--- src/rtl/ram_arbiter_if.sv ---
// Shared CPU/RAM types and the per-core request / shared-RAM bus bundle
// seen by the dual-core RAM arbiter.
package cpu_types_pkg;
  localparam int unsigned WORD_W = 32;

  typedef logic [WORD_W-1:0] word_t;

  typedef enum logic [1:0] {
    FREE   = 2'd0,
    BUSY   = 2'd1,
    ACCESS = 2'd2,
    ERROR  = 2'd3
  } ramstate_t;
endpackage

interface ram_arbiter_if #(
  parameter int unsigned CPUS = 2
);
  import cpu_types_pkg::*;

  logic [CPUS-1:0] dREN;
  logic [CPUS-1:0] dWEN;
  logic [CPUS-1:0] iREN;
  word_t           daddr  [CPUS];
  word_t           dstore [CPUS];
  word_t           iaddr  [CPUS];

  ramstate_t       ramstate;
  word_t           ramload;
  logic            ramREN;
  logic            ramWEN;
  word_t           ramaddr;
  word_t           ramstore;

  logic [CPUS-1:0] dwait;
  logic [CPUS-1:0] iwait;
  word_t           dload [CPUS];
  word_t           iload [CPUS];

  logic            gnt_valid;
  logic [1:0]      gnt_id;

  modport master (
    output dREN, dWEN, iREN, daddr, dstore, iaddr, ramstate, ramload,
    input  ramREN, ramWEN, ramaddr, ramstore, dwait, iwait, dload, iload,
           gnt_valid, gnt_id
  );

  modport slave (
    input  dREN, dWEN, iREN, daddr, dstore, iaddr, ramstate, ramload,
    output ramREN, ramWEN, ramaddr, ramstore, dwait, iwait, dload, iload,
           gnt_valid, gnt_id
  );
endinterface

--- src/rtl/ram_arbiter.sv ---
// Two-core shared-RAM arbiter: class priority (write > read > fetch), per-class
// round-robin, and a starvation guard that forces a fetch after STARVE_MAX data grants.
module ram_arbiter
  import cpu_types_pkg::*;
#(
  parameter int unsigned CPUS       = 2,
  parameter int unsigned STARVE_MAX = 8
) (
  input  logic         CLK,
  input  logic         nRST,
  ram_arbiter_if.slave bus
);

  localparam int unsigned      CNT_W      = 4;
  localparam logic [CNT_W-1:0] CNT_MAX    = '1;
  localparam logic [CNT_W-1:0] STARVE_LIM = CNT_W'(STARVE_MAX);

  typedef enum logic {IDLE, GRANT} state_t;
  typedef enum logic [1:0] {CL_WR, CL_RD, CL_IF} class_t;

  state_t           state;
  class_t           cls;
  logic             owner;
  logic             ptr_wr;
  logic             ptr_rd;
  logic             ptr_if;
  logic [CNT_W-1:0] starve_cnt;

  logic [CPUS-1:0]  req_wr;
  logic [CPUS-1:0]  req_rd;
  logic [CPUS-1:0]  req_if;
  logic             starved;
  logic             win_valid;
  logic             win_core;
  class_t           win_cls;
  logic             owner_req;
  logic             complete;

  // Favored core is the class pointer; fall back to the other core.
  function automatic logic pick(input logic [CPUS-1:0] req, input logic ptr);
    return req[ptr] ? ptr : ~ptr;
  endfunction

  // A core asserting both data strobes is treated as a write.
  assign req_wr  = bus.dWEN;
  assign req_rd  = bus.dREN & ~bus.dWEN;
  assign req_if  = bus.iREN;
  assign starved = (starve_cnt == STARVE_LIM) && (|req_if);

  always_comb begin
    win_valid = 1'b1;
    win_core  = 1'b0;
    win_cls   = CL_WR;
    if (starved) begin
      win_cls  = CL_IF;
      win_core = pick(req_if, ptr_if);
    end else if (|req_wr) begin
      win_cls  = CL_WR;
      win_core = pick(req_wr, ptr_wr);
    end else if (|req_rd) begin
      win_cls  = CL_RD;
      win_core = pick(req_rd, ptr_rd);
    end else if (|req_if) begin
      win_cls  = CL_IF;
      win_core = pick(req_if, ptr_if);
    end else begin
      win_valid = 1'b0;
    end
  end

  always_comb begin
    owner_req = 1'b0;
    case (cls)
      CL_WR:   owner_req = req_wr[owner];
      CL_RD:   owner_req = req_rd[owner];
      CL_IF:   owner_req = req_if[owner];
      default: owner_req = 1'b0;
    endcase
  end

  assign complete = (state == GRANT) && owner_req && (bus.ramstate == ACCESS);

  always_ff @(posedge CLK or negedge nRST) begin
    if (!nRST) begin
      state      <= IDLE;
      cls        <= CL_WR;
      owner      <= 1'b0;
      ptr_wr     <= 1'b0;
      ptr_rd     <= 1'b0;
      ptr_if     <= 1'b0;
      starve_cnt <= '0;
    end else begin
      case (state)
        IDLE: begin
          if (win_valid) begin
            state <= GRANT;
            cls   <= win_cls;
            owner <= win_core;
          end
        end
        GRANT: begin
          // Abort, completion and RAM error all hand the port back to arbitration.
          if (!owner_req || bus.ramstate == ACCESS || bus.ramstate == ERROR) begin
            state <= IDLE;
          end
          if (complete) begin
            case (cls)
              CL_WR:   ptr_wr <= ~owner;
              CL_RD:   ptr_rd <= ~owner;
              default: ptr_if <= ~owner;
            endcase
          end
        end
        default: state <= IDLE;
      endcase

      if (!(|req_if)) begin
        starve_cnt <= '0;
      end else if (state == IDLE && win_valid) begin
        if (win_cls == CL_IF) begin
          starve_cnt <= '0;
        end else if (starve_cnt != CNT_MAX) begin
          starve_cnt <= starve_cnt + CNT_W'(1);
        end
      end
    end
  end

  // RAM port follows the owner's live request; everything idles low with waits high.
  always_comb begin
    bus.ramREN    = 1'b0;
    bus.ramWEN    = 1'b0;
    bus.ramaddr   = '0;
    bus.ramstore  = '0;
    bus.dwait     = '1;
    bus.iwait     = '1;
    bus.gnt_valid = 1'b0;
    bus.gnt_id    = 2'b00;
    if (state == GRANT) begin
      bus.gnt_valid = 1'b1;
      bus.gnt_id    = {cls == CL_IF, owner};
      bus.ramaddr   = (cls == CL_IF) ? bus.iaddr[owner] : bus.daddr[owner];
      if (cls != CL_IF) begin
        bus.ramstore = bus.dstore[owner];
      end
      bus.ramWEN = (cls == CL_WR) && owner_req;
      bus.ramREN = (cls != CL_WR) && owner_req;
      if (complete) begin
        if (cls == CL_IF) bus.iwait[owner] = 1'b0;
        else              bus.dwait[owner] = 1'b0;
      end
    end
  end

  for (genvar c = 0; c < CPUS; c++) begin : g_load
    assign bus.dload[c] = bus.ramload;
    assign bus.iload[c] = bus.ramload;
  end

endmodule

--- src/flat_wrapper.sv ---
// flat-port wrapper written by rule: the top's interface ports become plain ports
module ram_arbiter_flat import cpu_types_pkg::*;
#(
  parameter int unsigned CPUS       = 2,
  parameter int unsigned STARVE_MAX = 8
)
  (CLK, nRST, bus_dREN, bus_dWEN, bus_iREN, bus_daddr, bus_dstore, bus_iaddr, bus_ramstate, bus_ramload, bus_ramREN, bus_ramWEN, bus_ramaddr, bus_ramstore, bus_dwait, bus_iwait, bus_dload, bus_iload, bus_gnt_valid, bus_gnt_id);
  ram_arbiter_if #(.CPUS(CPUS)) bus_i ();
  input  logic CLK;
  input  logic nRST;
  input wire logic [$bits(bus_i.dREN)-1:0] bus_dREN;
  input wire logic [$bits(bus_i.dWEN)-1:0] bus_dWEN;
  input wire logic [$bits(bus_i.iREN)-1:0] bus_iREN;
  input wire logic [$bits(bus_i.daddr)-1:0] bus_daddr;
  input wire logic [$bits(bus_i.dstore)-1:0] bus_dstore;
  input wire logic [$bits(bus_i.iaddr)-1:0] bus_iaddr;
  input wire logic [$bits(bus_i.ramstate)-1:0] bus_ramstate;
  input wire logic [$bits(bus_i.ramload)-1:0] bus_ramload;
  output wire logic [$bits(bus_i.ramREN)-1:0] bus_ramREN;
  output wire logic [$bits(bus_i.ramWEN)-1:0] bus_ramWEN;
  output wire logic [$bits(bus_i.ramaddr)-1:0] bus_ramaddr;
  output wire logic [$bits(bus_i.ramstore)-1:0] bus_ramstore;
  output wire logic [$bits(bus_i.dwait)-1:0] bus_dwait;
  output wire logic [$bits(bus_i.iwait)-1:0] bus_iwait;
  output wire logic [$bits(bus_i.dload)-1:0] bus_dload;
  output wire logic [$bits(bus_i.iload)-1:0] bus_iload;
  output wire logic [$bits(bus_i.gnt_valid)-1:0] bus_gnt_valid;
  output wire logic [$bits(bus_i.gnt_id)-1:0] bus_gnt_id;
  assign bus_i.dREN = bus_dREN;
  assign bus_i.dWEN = bus_dWEN;
  assign bus_i.iREN = bus_iREN;
  assign bus_i.daddr = {>>{bus_daddr}};
  assign bus_i.dstore = {>>{bus_dstore}};
  assign bus_i.iaddr = {>>{bus_iaddr}};
  assign bus_i.ramstate = bus_ramstate;
  assign bus_i.ramload = bus_ramload;
  assign bus_ramREN = bus_i.ramREN;
  assign bus_ramWEN = bus_i.ramWEN;
  assign bus_ramaddr = bus_i.ramaddr;
  assign bus_ramstore = bus_i.ramstore;
  assign bus_dwait = bus_i.dwait;
  assign bus_iwait = bus_i.iwait;
  assign bus_dload = {>>{bus_i.dload}};
  assign bus_iload = {>>{bus_i.iload}};
  assign bus_gnt_valid = bus_i.gnt_valid;
  assign bus_gnt_id = bus_i.gnt_id;
  ram_arbiter #(.CPUS(CPUS), .STARVE_MAX(STARVE_MAX)) u_core (.CLK(CLK), .nRST(nRST), .bus(bus_i));
endmodule
--- config.mk ---
export PLATFORM = asap7
export DESIGN_NAME = ram_arbiter_flat
export DESIGN_NICKNAME = d
export VERILOG_FILES = /design/src/rtl/ram_arbiter_if.sv /design/src/rtl/ram_arbiter.sv /design/src/flat_wrapper.sv
export SDC_FILE = /design/constraint.sdc
export NUM_CORES = 1
export LEC_CHECK = 0
export BUFFER_PORTS_ARGS = -buffer_cell BUFx2_ASAP7_75t_R
export CORE_MARGIN = 2.5
export CORE_UTILIZATION = 41
export CORNER = TC
export DETAILED_ROUTE_END_ITERATION = 10
export HOLD_SLACK_MARGIN = 10.0
export MAX_ROUTING_LAYER = M5
export PLACE_DENSITY_LB_ADDON = 0.15
export SYNTH_ARGS = -nofsm -noshare
export SYNTH_HDL_FRONTEND = slang
export SYNTH_SLANG_ARGS = --single-unit
--- constraint.sdc ---
# times in ps, capacitances in fF
create_clock -name CLK -period 610 [get_ports CLK]
set_clock_uncertainty 20 [all_clocks]
set_input_delay 61 -clock CLK [delete_from_list [all_inputs] [get_ports CLK]]
set_output_delay 61 -clock CLK [all_outputs]
set_load 3 [all_outputs]
==> results.ini, run 1 <==
[run_status]
outcome=completed

[cells_and_area]
layout-drive-gt1-share=0.5953
layout_common_cells=BUFx2 (277), AND3x1 (105), AO21x1 (102), AND2x2 (37), OR2x2 (37)
final_cells=762
final_common_cell=BUFx2
fin_nets=917
syn2layout_area_growth_pct=21.41
fin_util=0.5176
antenna_cells=0
fillers=702

[timing]
finalSetupTns_ps=0
fmax_mhz=2030
tightest_slew_ps=174.7
rsz0062_at_grt=no
fin_crit_sh=0.8076
final_max_slew_viol_count=0
min_period_ps=492.6
hold_viol=0
finalSetupViolations=0
relSlewSlack=0.4540
hold_ws_ps=22.00

[flow_run]
cap_viol_max_count=0

[synth]
synthCells=561
netlist_area_um2=51.22
synth-seq-cells=11
synthDistinctLibCells=29
ys_top_cells_by_area=BUFx2 (25%), AND3x1 (18%), AO21x1 (17%)
synth_warnings=1
seq_area_frac_synth=0.08141
yosysTopAreaCellShare=0.2477
synth.avg_cell_area_um2=0.09130
synth_top_area_cell=BUFx2

[global_route]
grt_max_degree=67
grtUsageTotal=0.1188
grt_pass1_wl_um=3005
grt.overflow.total=0
grt_pass1_vias=4889

[die]
core_area_um2=120.1
die_w_um=16.18
ioPinCount=435
die_y_um=16.18
rows=40
die_area_um2=261.7
start_util=0.4263

[drt]
drc_errors=0
num_vias=5387
vias_per_cell=7.070
dr.first_iter.drc_count=153
antenna_left=0
drt-wirelength-per-cell_um=2.790
wl_um=2126
first_pass_iters=3

[pwr]
vdd_drop_max_v=0.004975
pwr-share-seq=0.085
p_clk_frac=0.044
power_uw=536.3
intPower_uw=272.2
pwr-share-comb=0.871
power.density_nw_per_um2=8624
switching_share=0.4924
leakage_nw=53.33
p_sw_uw=264.1

[critical_path]
critPathKind=flop to output port
ff2ff_setup_slack_ps=261
crit_family=buffers and inverters
crit_path_start_kind=flop
critical_path.cell_chain=INVx2, BUFx3, OR2x2, OA211x2, BUFx2
cp.required_ps=529
slowest_stage=DFFASRHQNx1
reg2reg_from=u_core.owner
max_stage_delay_ps=118
worst_r2r_path_depth=6
cp_max_fo=66
endpoint_kind=output port
cp_data_arrival_time_ps=412
cp_num_buf_inv=3
r2r_end=u_core.ptr_if

[clocking]
ctsResizeCount=0
cts_tree=done
cts.clk_slew.worst_paths_ps=16
clock_sinks=11
cts_max_level=1
cts_buffer_depth=2
cts_buffers=3
cts-root-buf=BUFx4
clk_latency_ps=48

[place]
port_buffers=274
post-dp-hpwl_um=1785
place_inst=755
routabilityCongestion=0.6183

[hold_path]
worstHoldPathType=input port to async pin

[worst max-delay path by stage]
stage / depth (start not counted) / slack (ps) / startpoint / endpoint
floorplan: 6 / 284 / u_core.cls[1] / bus_dwait[0]
global placement: 7 / 179 / u_core.owner / bus_dwait[1]
detailed placement: 7 / 178 / u_core.owner / bus_iwait[0]
CTS: 7 / 123 / u_core.owner / bus_iwait[0]
global route: 5 / 101 / u_core.owner / bus_ramaddr[31]
finish: 5 / 117 / u_core.owner / bus_ramaddr[31]
[logic make-up (layout without fill, tap and decap cells)]
| family | count (synthesis) | count (layout) | synth area share |
|---|---|---|---|
| XOR/XNOR | 1 | 1 | 0.003131 |
| AO/OA/AOI/OAI | 153 | 153 | 0.2921 |
| other | 1 | 11 | 0.0008540 |
| flip-flops | 11 | 11 | 0.08141 |
| buffers and inverters | 192 | 303 | 0.2718 |
| AND/OR/NAND/NOR | 203 | 203 | 0.3507 |
[per-layer routing]
| metal | vias to the layer above | global-route usage | wire length, µm |
|---|---|---|---|
| M1 | 2043 | - | - |
| M2 | 2539 | 0.1718 | 662 |
| M3 | 481 | 0.1595 | 824 |
| M4 | 324 | 0.05193 | 332 |
| M5 | 0 | 0.07102 | 306 |
| M6 | 0 | - | 0 |
| M7 | - | - | 0 |
[synthesized netlist by cell type]
master       instances
OR4x1                7
DFFASRHQNx1         11
OAI21x1              3
AO32x1               3
AO22x1               1
OR2x2               37
BUFx3                2
OA211x2             33
AOI21x1              5
INVx1               10
INVx2                2
AO221x1              1
TIEHIx1              1
NOR2x1               4
BUFx6f               3
OR3x1                2
AND3x2               1
AND4x1               2
INVx3                1
OA21x2               3
NOR2x2               1
AND3x1             105
AOI22x1              1
BUFx2              174
XNOR2x2              1
NAND2x1              7
AND2x2              37
AO21x1             102
AOI211x1             1
[worst min-delay path, cell delays in order]
cell,delay [ps]
BUFx2,13
BUFx2,15
BUFx2,33
[registers in the layout (all words and copies together) (netlist names)]
register	cells
u_core.ptr_rd	1
u_core.cls	2
u_core.ptr_wr	1
u_core.owner	1
u_core.starve_cnt	4
u_core.state	1
u_core.ptr_if	1
[power groups by stage]
stage | clock, mW | combinational [mW] | sequential (mW)
CTS | 0.0238 | 0.473 | 0.0458
floorplan | 0 | 0.398 | 0.0360
global placement | 0 | 0.471 | 0.0464
detailed placement | 0 | 0.472 | 0.0464
finish | 0.0234 | 0.467 | 0.0458
global route | 0.0246 | 0.490 | 0.0468
[area by class of cell]
cell class                      count  area [µm²]  share of cell area
Multi-Input combinational cell    357       33.08              0.5320
Timing Repair Buffer              286       20.98              0.3374
Sequential cell                    11       4.170             0.06706
Tap cell                           80       2.333             0.03751
Inverter                           13      0.6269             0.01008
Clock buffer                        4      0.5103            0.008206
Tie cell                           11      0.4811            0.007737
[what timing repair did]
| item | in CTS | in global routing |
|---|---|---|
| hold buffers | 3 | 0 |
| setup buffers | 0 | 0 |
| hold endpoints to repair | 12 | 0 |
| endpoints found under the setup margin | 0 | 0 |
[metrics by stage]
step | setup slack (ps) | instance area [µm²]
after floorplan | 284.2 | 51.66
after global placement | 178.7 | 61.45
after detailed placement | 178.2 | 61.45
after CTS | 123.1 | 62.18
after global routing | 100.6 | 62.18
final | 117.4 | 62.18
Power figures use the tool's default switching activity.
==> run 2: changes to the inputs <==
Settings changed: ABC_AREA set to 1, CORE_UTILIZATION 41 to 33.
Clock period 610 ps to 425 ps, I/O delays scaled along.
==> run 2 against run 1 <==
First-iteration DRC count is 75% lower. Largest cell class unchanged. Wire length is 0.42% lower. Synthesized cell count is 17% lower. Count of clock-buffer cells in the layout unchanged. Worst hold slack worse by 4.0 ps. Setup slack lost 100 ps. Die area grew 8.4%. Combinational power grew 38%. Clock power is 6% higher. Global-route usage shrank 1.0 points. Via count shrank 13%. Flip-flop and latch count stayed put.
==> results.ini, run 2 <==
[drt]
num_vias=4712  ; was 5387
drc_errors=0  ; unchanged
wl_m3_um=805  ; was 824 µm
drt-wirelength-per-cell_um=3.042  ; was 2.790 µm
wl_m2_um=694  ; was 662 µm
antenna_left=0  ; unchanged
highest_layer=M5  ; unchanged
wl_um=2117  ; was 2126 µm
routed-wl-m4_um=399  ; was 332 µm
vias_per_cell=6.770  ; was 7.070
dr.first_iter.drc_count=39  ; was 153
first_pass_iters=4  ; was 3

[synth]
synth_warnings=1  ; unchanged
synthDistinctLibCells=29  ; unchanged
yosysMostFrequentCell=BUFx2  ; unchanged
synthTopCellsByCount=BUFx2 (152), NAND2x1 (80), AO22x1 (65)  ; was BUFx2 (174), AND3x1 (105), AO21x1 (102)
seq_area_frac_synth=0.09014  ; was 0.08141
synthFlopType=DFFASRHQNx1  ; unchanged
synth.avg_cell_area_um2=0.09970  ; was 0.09130 µm²
synth_top_area_cell=BUFx2  ; unchanged
ys_top_cells_by_area=BUFx2 (24%), AO22x1 (18%), NAND2x1 (15%)  ; was BUFx2 (25%), AND3x1 (18%), AO21x1 (17%)
synth-seq-cells=11  ; unchanged
netlist_area_um2=46.26  ; was 51.22 µm²
synthCells=464  ; was 561
async_flop_share=1.000  ; unchanged
yosysTopAreaCellShare=0.2395  ; was 0.2477

[die]
start_util=0.3385  ; was 0.4263
ioPinCount=435  ; unchanged
die_w_um=16.84  ; was 16.18 µm
rows=43  ; was 40
die_y_um=16.84  ; was 16.18 µm
die_area_um2=283.6  ; was 261.7 µm²
core_area_um2=136.7  ; was 120.1 µm²

[flow_run]
cap_viol_max_count=0  ; unchanged

[cells_and_area]
final_area_um2=59.38  ; was 62.18 µm²
layout-drive-gt1-share=0.5721  ; was 0.5953
layout_common_cells=BUFx2 (280), NAND2x1 (80), AO22x1 (65), AOI21x1 (38), OA21x2 (36)  ; was BUFx2 (277), AND3x1 (105), AO21x1 (102), AND2x2 (37), OR2x2 (37)
final_common_cell=BUFx2  ; unchanged
antenna_cells=0  ; unchanged
largest_reg_flops=4  ; unchanged
fillers=727  ; was 702
top_register=u_core.starve_cnt  ; unchanged
fin_util=0.4345  ; was 0.5176
largestRegisters=u_core.starve_cnt x4, u_core.cls x2  ; unchanged
fin_nets=845  ; was 917
final_cells=696  ; was 762
syn2layout_area_growth_pct=28.37  ; was 21.41%

[place]
routabilityCongestion=0.6971  ; was 0.6183
post-dp-hpwl_um=1849  ; was 1785 µm
placed_area_um2=58.58  ; was 61.45 µm²
place_inst=687  ; was 755
port_buffers=274  ; unchanged
pre_cts_slack_ps=47.47  ; was 178.2 ps

[clocking]
clk_latency_ps=48  ; about the same
cts_max_level=1  ; unchanged
cts_buffer_depth=2  ; unchanged
cts_buffers=3  ; unchanged
cts-root-buf=BUFx4  ; unchanged
clock_sinks=11  ; unchanged
cts_tree=done  ; unchanged
cts.clk_slew.worst_paths_ps=16  ; about the same
postCtsSetupRepairBufs=0  ; unchanged

[timing]
finalSetupTns_ps=0  ; unchanged
finalSetupViolations=0  ; unchanged
layout_setup_ws_ps=14.66  ; was 117.4 ps
final_max_slew_viol_count=0  ; unchanged
fmax_mhz=2437
fin_crit_sh=0.9655
rsz0062_at_grt=no  ; unchanged
hold_viol=0  ; unchanged
min_period_ps=410.3
relSlewSlack=0.5658  ; was 0.4540
tightest_slew_ps=138.9  ; was 174.7 ps

[critical_path]
cp.required_ps=363  ; was 529 ps
critical_path.cell_chain=BUFx6f, AND2x2, OAI21x1, INVx1, OAI21x1, AOI21x1, NAND2x2, BUFx2  ; was INVx2, BUFx3, OR2x2, OA211x2, BUFx2
cp_max_fo=15  ; was 66
worst_r2r_path_depth=8  ; was 6
max_stage_delay_ps=95  ; was 118 ps
critPathKind=flop to output port  ; unchanged
slowest_stage=DFFASRHQNx1  ; unchanged
crit_path_start_kind=flop  ; unchanged
path_common_cell=OAI21x1
endpoint_kind=output port  ; unchanged
cp_data_arrival_time_ps=348  ; was 412 ps

[global_route]
grt_pass1_vias=4492  ; was 4889
grt_max_degree=34  ; was 67
grt.overflow.total=0  ; unchanged
grt_pass1_wl_um=2889  ; was 3005 µm
grtUsageTotal=0.1087  ; was 0.1188

[pwr]
vdd_drop_max_v=0.003376  ; was 0.004975 V
leakage_nw=46.71  ; was 53.33 nW
power.density_nw_per_um2=12440  ; was 8624 nW/µm²

[hold_path]
min_delay_path_depth=4
worstHoldPathType=input port to flop  ; was input port to async pin

[run_status]
outcome=completed  ; unchanged

==> run 2: cell types whose count changed after synthesis, sizes merged, moves of 36 or more <==
cell and delta:
NAND2 +74, OR2 -36, AO22 +64, AND3 -102
AO21 -93
==> run 2: kinds of logic after synthesis <==
kind of cell,synth area share
AOI/OAI and AO/OA,0.4097
buffers and inverters,0.2685
other,0.0009455
and+or+nand+nor,0.2307
DFF,0.09014
==> run 2: area by class of cell <==
| type | count | area [µm²] | share of cell area |
|---|---|---|---|
| well taps | 86 | 2.508 | 0.04223 |
| tie cells | 11 | 0.4811 | 0.008102 |
| clock buffers | 4 | 0.3791 | 0.006384 |
| repair buffers | 288 | 21.24 | 0.3577 |
| inverters | 17 | 0.9040 | 0.01522 |
| flip-flops and latches | 11 | 4.170 | 0.07022 |
| multi-input cells | 279 | 29.70 | 0.5001 |
==> run 2: where the power goes <==
| group | switching [mW] | internal [mW] | leakage [nW] |
|---|---|---|---|
| Sequential | 0.0219 | 0.0465 | 1.82 |
| Clock | 0.00990 | 0.0150 | 0.426 |
| Combinational | 0.377 | 0.268 | 44.5 |
| Total | 0.409 | 0.330 | 46.7 |
==> run 2: worst paths after layout <==
check	from	end	slack, ps
worst min register to register	u_core.ptr_if	u_core.ptr_if	45
worst max-delay path	u_core.owner	bus_iwait[0]	15
worst min-delay path	bus_ramstate[1]	u_core.state	18
min in group asynchronous	nRST	u_core.starve_cnt[3]	21
max in group asynchronous	nRST	u_core.ptr_wr	349
worst max register to register	u_core.owner	u_core.ptr_rd	106
==> run 2: routing by layer <==
layer,vias up,track usage
M7,-,-
M6,0,-
M5,0,0.04175
M4,291,0.07252
M3,422,0.1434
M2,2260,0.1574
M1,1739,-
==> run 2: stage by stage <==
step                      total power [mW]  hold slack [ps]
final                               0.7386            17.98
after global routing                0.7749            19.02
after CTS                           0.7496            17.83
after detailed placement            0.7219            27.01
after global placement              0.7181            27.23
after floorplan                     0.5750            1.337
==> run 2: timing repair <==
| item | 4_1_cts | 5_1_grt |
|---|---|---|
| resized for setup | 1 | 0 |
| hold buffers | 5 | 0 |
| setup endpoints to repair | 15 | 0 |
| hold endpoints to repair | 13 | 0 |
==> run 2: critical path: cells and delay by family, from the launching register on <==
kind / cells / cell delay, ps
and+or+nand+nor: 2 / 50
buffers and inverters: 3 / 84
DFF: 1 / 95
AOI/OAI and AO/OA: 3 / 66
==> run 3: changes to the inputs <==
--- a/constraint.sdc
+++ b/constraint.sdc
@@ -5,2 +5,2 @@
 set_output_delay 42.5 -clock CLK [all_outputs]
-set_load 3 [all_outputs]
+set_load 2 [all_outputs]
==> run 3 against run 2 <==
Die area unchanged. Final area increased by 0.29%. Global-route usage decreased by 0.13 points. Via count increased by 1.7%. Critical path type unchanged. Largest power group unchanged.
==> results.ini, run 3 (same netlist as run 2, synthesis figures left out) <==
[cells_and_area]
antenna_cells=0  ; unchanged
layout-drive-gt1-share=0.5719  ; was 0.5721
largestRegisters=u_core.starve_cnt x4, u_core.cls x2  ; unchanged
fin_nets=847  ; was 845
top_register=u_core.starve_cnt  ; unchanged
layout_common_cells=BUFx2 (280), NAND2x1 (80), AO22x1 (65), AOI21x1 (38), OA21x2 (36)  ; unchanged
final_common_cell=BUFx2  ; unchanged
syn2layout_area_growth_pct=28.74  ; was 28.37%
largest_reg_flops=4  ; unchanged
final_area_um2=59.56  ; was 59.38 µm²

[timing]
finalSetupTns_ps=0  ; unchanged
finalSetupViolations=0  ; unchanged
hold_viol=0  ; unchanged
layout_setup_ws_ps=28.64  ; was 14.66 ps
rsz0062_at_grt=no  ; unchanged
relSlewSlack=0.6904  ; was 0.5658
fin_crit_sh=0.9326  ; was 0.9655
final_max_slew_viol_count=0  ; unchanged
fmax_mhz=2523  ; was 2437 MHz
hold_ws_ps=16.86  ; was 17.98 ps
tightest_slew_ps=99.06  ; was 138.9 ps
min_period_ps=396.4  ; was 410.3 ps

[place]
placed_area_um2=58.50  ; was 58.58 µm²
routabilityCongestion=0.6655  ; was 0.6971
pre_cts_slack_ps=58.79  ; was 47.47 ps
port_buffers=274  ; unchanged
post-dp-hpwl_um=1823  ; was 1849 µm

[critical_path]
reg2reg_from=u_core.owner  ; unchanged
slowest_stage=DFFASRHQNx1  ; unchanged
endpoint_kind=output port  ; unchanged
ff2ff_setup_slack_ps=132  ; was 106 ps
cp_num_buf_inv=3  ; unchanged
critPathLaunch=u_core.cls[0]  ; was u_core.owner
crit_path_start_kind=flop  ; unchanged
cp_data_arrival_time_ps=334  ; was 348 ps
max_stage_delay_ps=85  ; was 95 ps
cp.required_ps=363  ; about the same
cp_max_fo=33  ; was 15
crit_family=flip-flops  ; unchanged
path_common_cell=NOR2x1  ; was OAI21x1
critical_path.cell_chain=INVx2, NOR2x1, NOR2x1, BUFx3, AO22x1, OA21x2, BUFx2  ; was BUFx6f, AND2x2, OAI21x1, INVx1, OAI21x1, AOI21x1, NAND2x2, BUFx2
critPathKind=flop to output port  ; unchanged

[global_route]
grt_pass1_wl_um=2847  ; was 2889 µm
grt.overflow.total=0  ; unchanged
grtUsageTotal=0.1073  ; was 0.1087
grt_pass1_vias=4367  ; was 4492
grt_max_degree=34  ; unchanged

[die]
die_area_um2=283.6  ; unchanged
die_y_um=16.84  ; unchanged
die_w_um=16.84  ; unchanged
ioPinCount=435  ; unchanged
start_util=0.3385  ; unchanged
rows=43  ; unchanged
core_area_um2=136.7  ; unchanged

[drt]
num_vias=4794  ; was 4712
wl_m2_um=698  ; was 694 µm
wl_um=2102  ; was 2117 µm
vias_per_cell=6.868  ; was 6.770
antenna_left=0  ; unchanged
drt-wirelength-per-cell_um=3.011  ; was 3.042 µm
wl_m3_um=806  ; was 805 µm
first_pass_iters=4  ; unchanged
drc_errors=0  ; unchanged
dr.first_iter.drc_count=104  ; was 39
routed-wl-m4_um=385  ; was 399 µm

[pwr]
power.density_nw_per_um2=11840  ; was 12440 nW/µm²
vdd_drop_max_v=0.002674  ; was 0.003376 V
power_uw=705.2  ; was 738.6 µW
leakage_nw=46.99  ; was 46.71 nW

[clocking]
ctsResizeCount=0  ; was 1
clock_sinks=11  ; unchanged
cts_buffers=3  ; unchanged
cts.clk_slew.worst_paths_ps=16  ; about the same
cts-root-buf=BUFx4  ; unchanged
cts_tree=done  ; unchanged
clk_latency_ps=48  ; about the same
cts_max_level=1  ; unchanged
cts_buffer_depth=2  ; unchanged

[run_status]
outcome=completed  ; unchanged

[hold_path]
min-delay-start=bus_ramstate[1]  ; unchanged
worstHoldPathType=input port to flop  ; unchanged

[flow_run]
cap_viol_max_count=0  ; unchanged

run 3: cell types whose count changed in the layout (fill, tap and decap cells not counted):
cell	change
NOR2x1	+1
NOR2x2	-1
BUFx6f	+1
BUFx3	+1
run 3: layout make-up:
class | count | area [µm²]
clock buffers | 4 | 0.3791
fillers | 749 | 77.11
inverters | 17 | 0.9040
multi-input cells | 279 | 29.64
flip-flops and latches | 11 | 4.170
well taps | 86 | 2.508
tie cells | 11 | 0.4811
repair buffers | 290 | 21.48
run 3: per-layer routing:
metal,vias up,track usage,share of wire
M1,1743,-,-
M5,0,0.04260,0.10
M6,0,-,0
M4,291,0.06726,0.18
M2,2334,0.1596,0.33
M7,-,-,0
M3,426,0.1404,0.38
run 3: worst register-to-register path: stages (launching register included):
cell and delay [ps]:
DFFASRHQNx1 69, BUFx6f 29, BUFx3 21, NOR2x1 10
AO21x2 28, NOR2x2 17, INVx2 13, AOI21x1 34
NAND3x1 18, NAND2x1 15
run 3: through the flow:
| stage | utilization | cells |
|---|---|---|
| 2_1_floorplan | - | 474 |
| 3_3_place_gp | 0.4280 | 686 |
| 3_5_place_dp | 0.4280 | 686 |
| 4_1_cts | 0.4334 | 695 |
| 5_1_grt | 0.4358 | 698 |
| 6_report | 0.4358 | 698 |
run 3: final timing paths:
path	end	depth (start not counted)
setup / recovery	bus_ramaddr[4]	7
hold / removal	u_core.state	4
setup reg to reg	u_core.ptr_rd	9
hold reg to reg	u_core.ptr_if	1
max in group asynchronous	u_core.ptr_if	4
min in group asynchronous	u_core.state	4
run 3: repair_timing:
item / 4_1_cts / 5_1_grt
setup buffers: 0 / 3
hold endpoints to repair: 13 / 0
hold buffers: 5 / 0
setup endpoints to repair: 0 / 34
run 3: report_power, final:
group	leakage [nW]	total (mW)	switching, mW	internal [mW]
registers	1.82	0.0654	0.0190	0.0464
logic	44.7	0.614	0.344	0.270
clock network	0.426	0.0255	0.0106	0.0150
